===== src/rtl/tdc_readout_if.sv =====
// Signal bundle between the TDC controller/counter side and the readout stage.
// The master modport belongs to the upstream side. The slave modport belongs to the readout.
interface tdc_readout_if #(
  parameter int COUNTER_BITS = 8
);
  logic                    running;
  logic [COUNTER_BITS-1:0] count_in;
  logic                    rd_start;
  logic                    valid;
  logic                    busy;
  logic                    sframe;
  logic                    sdo;
  logic                    done;
  logic                    ovf;
  logic                    lost;
  logic [1:0]              dbg_state;

  modport master (
    output running, count_in, rd_start,
    input  valid, busy, sframe, sdo, done, ovf, lost, dbg_state
  );

  modport slave (
    input  running, count_in, rd_start,
    output valid, busy, sframe, sdo, done, ovf, lost, dbg_state
  );
endinterface


===== src/rtl/tdc_readout.sv =====
// TDC result stage: captures count_in when running falls, then shifts {ovf, lost, result} out MSB first.
// Define TDC_READOUT_PARITY_EN to append an even-parity trailing bit.
module tdc_readout #(
  parameter int COUNTER_BITS = 8,
  parameter int BIT_DIV      = 2
) (
  input  logic          clk,
  input  logic          rst,
  tdc_readout_if.slave  io
);

`ifdef TDC_READOUT_PARITY_EN
  localparam int F = COUNTER_BITS + 3;
`else
  localparam int F = COUNTER_BITS + 2;
`endif
  localparam int CW = $clog2(F + 1);
  localparam int DW = (BIT_DIV > 1) ? $clog2(BIT_DIV) : 1;
  localparam logic [CW-1:0] BIT_LAST = CW'(F - 1);
  localparam logic [DW-1:0] DIV_LAST = DW'(BIT_DIV - 1);

  typedef enum logic [1:0] {
    S_IDLE  = 2'd0,
    S_HOLD  = 2'd1,
    S_SHIFT = 2'd2
  } state_t;

  state_t                  state_q, state_d;
  logic                    running_q, running_d;
  logic [COUNTER_BITS-1:0] result_q, result_d;
  logic [F-1:0]            shreg_q, shreg_d;
  logic [DW-1:0]           div_q, div_d;
  logic [CW-1:0]           bitcnt_q, bitcnt_d;
  logic                    valid_q, valid_d;
  logic                    busy_q, busy_d;
  logic                    sframe_q, sframe_d;
  logic                    sdo_q, sdo_d;
  logic                    done_q, done_d;
  logic                    ovf_q, ovf_d;
  logic                    lost_q, lost_d;
  logic                    capture;
  logic [F-1:0]            frame_w;

  assign capture = running_q & ~io.running;

`ifdef TDC_READOUT_PARITY_EN
  assign frame_w = {ovf_q, lost_q, result_q, ^{ovf_q, lost_q, result_q}};
`else
  assign frame_w = {ovf_q, lost_q, result_q};
`endif

  // Handshake: rd_start is a one-cycle request that is honoured only in HOLD
  // with no capture on the same edge. Otherwise it is dropped. done pulses once after the last bit.
  always_comb begin
    state_d   = state_q;
    running_d = io.running;
    result_d  = result_q;
    shreg_d   = shreg_q;
    div_d     = div_q;
    bitcnt_d  = bitcnt_q;
    valid_d   = valid_q;
    busy_d    = busy_q;
    sframe_d  = sframe_q;
    sdo_d     = sdo_q;
    done_d    = 1'b0;
    ovf_d     = ovf_q;
    lost_d    = lost_q;
    case (state_q)
      S_IDLE: begin
        if (capture) begin
          result_d = io.count_in;
          ovf_d    = &io.count_in;
          valid_d  = 1'b1;
          state_d  = S_HOLD;
        end
      end
      S_HOLD: begin
        if (capture) begin
          result_d = io.count_in;
          ovf_d    = &io.count_in;
          lost_d   = 1'b1;
        end else if (io.rd_start) begin
          shreg_d  = frame_w;
          sdo_d    = frame_w[F-1];
          lost_d   = 1'b0;
          sframe_d = 1'b1;
          busy_d   = 1'b1;
          div_d    = '0;
          bitcnt_d = '0;
          state_d  = S_SHIFT;
        end
      end
      S_SHIFT: begin
        // A sample arriving mid-frame is discarded; only the loss is recorded.
        if (capture) lost_d = 1'b1;
        if (div_q == DIV_LAST) begin
          div_d = '0;
          if (bitcnt_q == BIT_LAST) begin
            shreg_d  = '0;
            bitcnt_d = '0;
            sdo_d    = 1'b0;
            sframe_d = 1'b0;
            busy_d   = 1'b0;
            valid_d  = 1'b0;
            ovf_d    = 1'b0;
            done_d   = 1'b1;
            state_d  = S_IDLE;
          end else begin
            shreg_d  = shreg_q << 1;
            sdo_d    = shreg_q[F-2];
            bitcnt_d = bitcnt_q + CW'(1);
          end
        end else begin
          div_d = div_q + DW'(1);
        end
      end
      default: state_d = S_IDLE;
    endcase
  end

  always_ff @(posedge clk or posedge rst) begin
    if (rst) begin
      state_q   <= S_IDLE;
      running_q <= 1'b0;
      result_q  <= '0;
      shreg_q   <= '0;
      div_q     <= '0;
      bitcnt_q  <= '0;
      valid_q   <= 1'b0;
      busy_q    <= 1'b0;
      sframe_q  <= 1'b0;
      sdo_q     <= 1'b0;
      done_q    <= 1'b0;
      ovf_q     <= 1'b0;
      lost_q    <= 1'b0;
    end else begin
      state_q   <= state_d;
      running_q <= running_d;
      result_q  <= result_d;
      shreg_q   <= shreg_d;
      div_q     <= div_d;
      bitcnt_q  <= bitcnt_d;
      valid_q   <= valid_d;
      busy_q    <= busy_d;
      sframe_q  <= sframe_d;
      sdo_q     <= sdo_d;
      done_q    <= done_d;
      ovf_q     <= ovf_d;
      lost_q    <= lost_d;
    end
  end

  assign io.valid     = valid_q;
  assign io.busy      = busy_q;
  assign io.sframe    = sframe_q;
  assign io.sdo       = sdo_q;
  assign io.done      = done_q;
  assign io.ovf       = ovf_q;
  assign io.lost      = lost_q;
  assign io.dbg_state = state_q;

endmodule


===== src/flat_wrapper.sv =====
// flat-port wrapper written by rule: the top's interface ports become plain ports
module tdc_readout_flat 
#(
  parameter int COUNTER_BITS = 8,
  parameter int BIT_DIV      = 2
)
  (clk, rst, io_running, io_count_in, io_rd_start, io_valid, io_busy, io_sframe, io_sdo, io_done, io_ovf, io_lost, io_dbg_state);
  tdc_readout_if #(.COUNTER_BITS(COUNTER_BITS)) io_i ();
  input  logic clk;
  input  logic rst;
  input wire logic [$bits(io_i.running)-1:0] io_running;
  input wire logic [$bits(io_i.count_in)-1:0] io_count_in;
  input wire logic [$bits(io_i.rd_start)-1:0] io_rd_start;
  output wire logic [$bits(io_i.valid)-1:0] io_valid;
  output wire logic [$bits(io_i.busy)-1:0] io_busy;
  output wire logic [$bits(io_i.sframe)-1:0] io_sframe;
  output wire logic [$bits(io_i.sdo)-1:0] io_sdo;
  output wire logic [$bits(io_i.done)-1:0] io_done;
  output wire logic [$bits(io_i.ovf)-1:0] io_ovf;
  output wire logic [$bits(io_i.lost)-1:0] io_lost;
  output wire logic [$bits(io_i.dbg_state)-1:0] io_dbg_state;
  assign io_i.running = io_running;
  assign io_i.count_in = io_count_in;
  assign io_i.rd_start = io_rd_start;
  assign io_valid = io_i.valid;
  assign io_busy = io_i.busy;
  assign io_sframe = io_i.sframe;
  assign io_sdo = io_i.sdo;
  assign io_done = io_i.done;
  assign io_ovf = io_i.ovf;
  assign io_lost = io_i.lost;
  assign io_dbg_state = io_i.dbg_state;
  tdc_readout #(.COUNTER_BITS(COUNTER_BITS), .BIT_DIV(BIT_DIV)) u_core (.clk(clk), .rst(rst), .io(io_i));
endmodule

===== config.mk =====
export PLATFORM = ihp-sg13g2
export DESIGN_NAME = tdc_readout_flat
export DESIGN_NICKNAME = d
export VERILOG_FILES = /design/src/rtl/tdc_readout_if.sv /design/src/rtl/tdc_readout.sv /design/src/flat_wrapper.sv
export SDC_FILE = /design/constraint.sdc
export NUM_CORES = 1
export LEC_CHECK = 0
export ABC_CLOCK_PERIOD_IN_PS = 1940
export BUFFER_PORTS_ARGS = -buffer_cell sg13g2_buf_4
export CAP_MARGIN = 30
export CORE_MARGIN = 22
export CORE_UTILIZATION = 50
export DETAILED_ROUTE_END_ITERATION = 10
export PLACE_DENSITY = 0.73
export SYNTH_ARGS = -nofsm -noshare
export SYNTH_HDL_FRONTEND = slang
export SYNTH_SLANG_ARGS = --single-unit

===== constraint.sdc =====
create_clock -name clk -period 1.94 [get_ports clk]
set_clock_uncertainty 0.05 [all_clocks]
set_input_delay 0.388 -clock clk [delete_from_list [all_inputs] [get_ports clk]]
set_output_delay 0.388 -clock clk [all_outputs]
set_load 0.02 [all_outputs]

==> results of run 1 <==
[flip-flops by register name (all words and copies together), names as in the netlist]
register	cells
u_core.bitcnt_q	4
u_core.div_q	1
u_core.io.busy	1
u_core.io.dbg_state	2
u_core.io.done	1
u_core.io.lost	1
u_core.io.ovf	1
u_core.io.sdo	1
u_core.io.valid	1
u_core.result_q	8
u_core.running_q	1
u_core.shreg_q	9
[kinds of logic after synthesis]
group | count (synthesis)
AOI/OAI and AO/OA | 24
buffers and inverters | 22
DFF | 31
xor gates and xnor gates | 2
and+or+nand+nor | 38
muxes | 18
[power groups by stage]
stage | combinational, mW | clock (mW) | sequential [mW]
after floorplan | 0.355 | 0 | 1.27
after global placement | 0.487 | 0 | 1.27
after detailed placement | 0.502 | 0 | 1.28
after CTS | 0.504 | 0.321 | 1.27
after global routing | 0.559 | 0.346 | 1.29
final | 0.502 | 0.314 | 1.26
[layout by cell type (no fill, tap or decap), drive strengths merged]
master / count
a21o: 2
nand3b: 3
nand4: 2
a21oi: 4
or2: 1
nand2: 11
dfrbpq: 31
nand2b: 3
buf: 41
mux2: 18
nor2: 5
nor3: 2
nand3: 5
nor2b: 1
and2: 2
a22oi: 1
o21ai: 17
nor4: 1
and4: 2
xnor2: 2
inv: 17
[area by class of cell]
type / count / area [sq um] / share of cell area
flip-flops and latches: 31 / 1520 / 0.497
clock buffers: 9 / 131 / 0.0427
clock inverters: 1 / 5.44 / 0.00178
repair buffers: 32 / 377 / 0.123
multi-input cells: 82 / 938 / 0.307
inverters: 16 / 87.1 / 0.0285
[metal layers]
metal / GRT usage / vias to the layer above
Metal1: - / 553
Metal2: 0.124 / 474
Metal3: 0.0760 / 16
Metal4: 0.00104 / 2
Metal5: 0 / -
[metrics by stage]
| step | cells | area (sq um) |
|---|---|---|
| 3_3_place_gp | 161 | 2920 |
| 5_1_grt | 171 | 3060 |
| 6_report | 171 | 3060 |
| 4_1_cts | 171 | 3060 |
| 2_1_floorplan | 135 | 2610 |
| 3_5_place_dp | 161 | 2920 |
[worst max-delay path by stage]
stage / from / to / cells after the start
detailed placement: io_running / u_core.shreg_q[6] / 6
global route: u_core.io.dbg_state[1] / u_core.shreg_q[6] / 5
finish: u_core.io.dbg_state[1] / u_core.shreg_q[6] / 5
global placement: io_running / u_core.shreg_q[6] / 6
CTS: u_core.io.dbg_state[1] / u_core.shreg_q[6] / 5
floorplan: io_running / u_core.io.sdo / 5
==> impl_metrics.yaml, run 1 <==
critical_path:
  cp_top_family: "simple AND/OR/NAND/NOR gates"
  r2r_start: "u_core.io.dbg_state[1]"
  arrival_ns: 1.35
  cpMostUsedCell: "buf_1"
  worstPathRequired_ns: 1.99
  reg2regPathDepth: 5
  cp_slowest_cell: "nand3b_1"
  cpPeakStageDelay_ns: 0.26
  critPathCaptureType: "flip-flop"
  worst-setup-path-type: "flip-flop to flip-flop"
  start_kind: "flip-flop"
  path_cells: "buf_1, nand3b_1, and2_1, buf_1, mux2_1"
  cp_num_buf_inv: 2
  timing.rr.end: "u_core.shreg_q[6]"
  cp_max_fo: 8
  r2r_slack_ns: 0.65
logic_synthesis:
  ys_seq_area_frac: 0.582
  synth_nets: 147
  synth_cell_types: 25
  yosys.area.top_type_share: 0.582
  synth_top_area_cell: "dfrbpq_1"
  netlist_top_cells_count: "dfrbpq_1 (31), mux2_1 (18), o21ai_1 (17)"
  synth_compound_area_frac: 0.0869
  syn_area_sq_um: 2610
  ys_top_cells_by_area: "dfrbpq_1 (58%), mux2_1 (13%), o21ai_1 (5.9%)"
  syn_area_per_cell_sq_um: 19.3
  syn_inst: 135
  synth_xor_area_frac: 0.0111
  synth_seq_cells: 31
  yosys_warnings: 1
  yosysMostFrequentCell: "dfrbpq_1"
  synth-main-ff-cell: "dfrbpq_1"
  synthMuxAreaShare: 0.125
  synth_comb_area_leader: "simple AND/OR/NAND/NOR gates"
  yosys.area_share.simple: 0.136
floorplan:
  fp.dieArea_sq_um: 13500
  start_util: 0.533
  row_count: 18
  core_sq_um: 4900
  fp.dieH_um: 116
  fp.dieW_um: 116
  tapcell.inserted: 0
  num_io_pins: 21
sta:
  drv_fanout: 0
  finalCritPeriodShare: 0.667
  finalSetupTns_ns: 0
  setup_viol: 0
  hold_viol: 0
  drv_slew: 0
  fin_crit_ns: 1.29
  fmax_mhz: 772
  rsz0062_at_grt: "false"
  worstMarginPinSlew_ns: 0.236
  setup_slack_ns: 0.645
  slew_headroom: 0.906
  hold_ws_ns: 0.208
layout:
  fillers: 248
  fin_nets: 184
  post-route-util: 0.624
  insertedDiodeCount: 0
  syn2layout_area_growth_pct: 17.1
  drive_gt1_frac: 0.181
worst_hold_path:
  holdPathEnd: "u_core.running_q"
  hp-start: "io_running"
  hold_path.class: "primary input to flip-flop"
  min_path_cells: 1
cts:
  cts_tree: "done"
  hold_buffers: 0
  cts_num_sinks: 31
  cts-root-buf: "buf_4"
  ctsResizeCount: 0
  cts_made_buffers: 9
  ctsLongestPathBuffers: 2
  clkLatencyLatePin_ns: 0.22
  postCtsSetupBuffers: 0
  h-tree-depth: 3
  path_clk_slew_ns: 0.04
placement:
  dp_slack_ns: 0.545
  port_buffers: 20
  dp_hpwl_um: 3260
  gp_congestion: 0.518
pwr:
  p_leak_nw: 135
  swShare: 0.231
  p_seq_frac: 0.608
  p_total_mw: 2.08
  total_switching_power_mw: 0.481
  p_comb_frac: 0.241
  ir_drop_uv: 4690
  power_frac_clock: 0.151
  p_int_mw: 1.60
  power_density_nw_per_um2: 680
global_route:
  grt_antenna_before_repair: 0
  grt_pass1_wl_um: 7130
  overflow: 0
  grt_max_degree: 9
  grt_usage: 0.0488
  grt_pass1_vias: 1142
status:
  status: "complete, no violations"
detailed_routing:
  drcViolationCount: 0
  drt-wirelength-per-cell_um: 24.5
  vias: 1045
  wl_metal2_um: 2120
  routed_wl_um: 4190
  wl_metal3_um: 1950
  top_layer: "Metal5"
  drt-vias-per-instance: 6.11
  route.metal4.wl_um: 110
  drt_pass1_iterations: 4
  drtIter0Drc: 31
  drtAntennaViolNets: 0
flow_run:
  cap_violations: 0
No activity file was read; power rests on OpenSTA's default activity.
==> run 2: changes to the inputs <==
- ABC_CLOCK_PERIOD_IN_PS: 1940 -> 1300
- clock period: 1.94 -> 1.3 ns (I/O delays scaled with it)
==> impl_metrics.yaml, run 2 (synthesis gave the netlist of run 1 again) <==
status:
  status: "complete, no violations"
cts:
  postCtsSetupBuffers: 0
  cts_num_sinks: 31
  path_clk_slew_ns: 0.04
  hold_buffers: 0
  ctsResizeCount: 0
  cts_tree: "done"
  h-tree-depth: 3
  cts_made_buffers: 9
  ctsLongestPathBuffers: 2
  cts-root-buf: "buf_4"
  clkLatencyLatePin_ns: 0.21
floorplan:
  num_io_pins: 21
  fp.dieW_um: 116
  fp.dieArea_sq_um: 13500
  core_sq_um: 4900
  fp.dieH_um: 116
  tapcell.inserted: 0
  start_util: 0.533
  row_count: 18
detailed_routing:
  vias: 1009
  drtIter0Drc: 32
  drt-vias-per-instance: 5.87
  routed_wl_um: 4010
  drtAntennaViolNets: 0
  drt_pass1_iterations: 3
  drcViolationCount: 0
  drt-wirelength-per-cell_um: 23.3
layout:
  largest_reg_flops: 9
  fin_nets: 185
  finalNonFillerCells: 172
  layout_common_cells: "dfrbpq_1 (31), buf_4 (29), mux2_1 (18), inv_1 (17), o21ai_1 (17)"
  syn2layout_area_growth_pct: 17.7
  top_regs: "u_core.shreg_q: 9 flops, u_core.result_q: 8 flops, u_core.bitcnt_q: 4 flops"
  insertedDiodeCount: 0
  final_common_cell: "dfrbpq_1"
  top_register: "u_core.shreg_q"
  fillers: 246
  drive_gt1_frac: 0.209
pwr:
  ir_drop_uv: 5500
  p_seq_frac: 0.610
  total_switching_power_mw: 0.707
  p_comb_frac: 0.241
  p_leak_nw: 134
  swShare: 0.228
  power_density_nw_per_um2: 1010
  power_frac_clock: 0.149
  p_int_mw: 2.39
critical_path:
  timing.rr.end: "u_core.shreg_q[7]"
  r2r_start: "u_core.io.dbg_state[0]"
  r2r_slack_ns: 0.17
  worst-setup-path-type: "flip-flop to flip-flop"
  reg2regPathDepth: 6
  cp_max_fo: 8
  critPathCaptureType: "flip-flop"
  arrival_ns: 1.18
  start_kind: "flip-flop"
  worstPathRequired_ns: 1.34
placement:
  dp.cells: 162
  gp_congestion: 0.533
  dp_hpwl_um: 3260
  port_buffers: 20
sta:
  finalCritPeriodShare: 0.873
  slew_headroom: 0.913
  finalSetupTns_ns: 0
  hold_ws_ns: 0.0909
  rsz0062_at_grt: "false"
  fmax_mhz: 881
  hold_viol: 0
  fin_crit_ns: 1.13
  worstMarginPinSlew_ns: 0.219
  setup_viol: 0
  drv_slew: 0
  drv_fanout: 0
global_route:
  grt_pass1_vias: 1131
  overflow: 0
  grt_max_degree: 9
  grt_antenna_before_repair: 0
  grt_usage: 0.0451
  grt_pass1_wl_um: 6710
worst_hold_path:
  hold_path.class: "primary input to flip-flop"
  hp-start: "io_running"
  holdPathEnd: "u_core.running_q"
  min_path_cells: 1
flow_run:
  cap_violations: 0
-- run 2: changes by cell type in the layout (fill, tap and decap cells not counted) --
cell	before	now
buf_2	0	5
buf_1	12	8
-- run 2: worst max-delay path by stage --
stage | startpoint | end | slack [ns] | cells past startpoint
global route | u_core.io.dbg_state[0] | u_core.shreg_q[7] | 0.06 | 6
global placement | io_running | u_core.shreg_q[4] | 0.14 | 6
CTS | u_core.io.dbg_state[0] | u_core.shreg_q[7] | 0.16 | 6
finish | u_core.io.dbg_state[0] | u_core.shreg_q[7] | 0.17 | 6
detailed placement | io_running | u_core.shreg_q[7] | 0.11 | 6
floorplan | io_running | u_core.io.sdo | 0.18 | 5
-- run 2: worst max-delay path: stages (launching register included) --
cell      delay [ns]
dfrbpq_1        0.21
buf_1           0.17
nand2b_1        0.16
buf_1           0.17
nand2_1         0.08
o21ai_1         0.05
mux2_1          0.12
-- run 2: metal layers --
metal   track usage  wire (um)  vias up
Metal5            0          0        -
Metal4            0         30        0
Metal1            -          -      557
Metal3       0.0742       1900        6
Metal2        0.111       2090      446
-- run 2: area by class of cell --
class                   count  area, sq um  share of cell area
flip-flops and latches     31         1520               0.494
repair buffers             33          394               0.128
clock inverters             1         5.44             0.00177
clock buffers               9          131              0.0425
inverters                  16         87.1              0.0283
multi-input cells          82          938               0.305
-- run 2: power groups by stage --
stage	Sequential (mW)	Clock, mW	Combinational (mW)
3_5_place_dp	1.91	0	0.750
3_3_place_gp	1.90	0	0.725
2_1_floorplan	1.89	0	0.529
6_report	1.89	0.462	0.747
5_1_grt	1.93	0.500	0.829
4_1_cts	1.90	0.470	0.754
-- run 2: stage by stage --
| step | worst slack [ns] | util | total power [mW] | cell area, sq um |
|---|---|---|---|---|
| finish | 0.165 | 0.627 | 3.10 | 3070 |
| global route | 0.0564 | 0.627 | 3.25 | 3070 |
| CTS | 0.157 | 0.627 | 3.12 | 3070 |
| detailed placement | 0.107 | 0.600 | 2.66 | 2940 |
| global placement | 0.136 | 0.600 | 2.62 | 2940 |
| floorplan | 0.177 | - | 2.42 | 2610 |
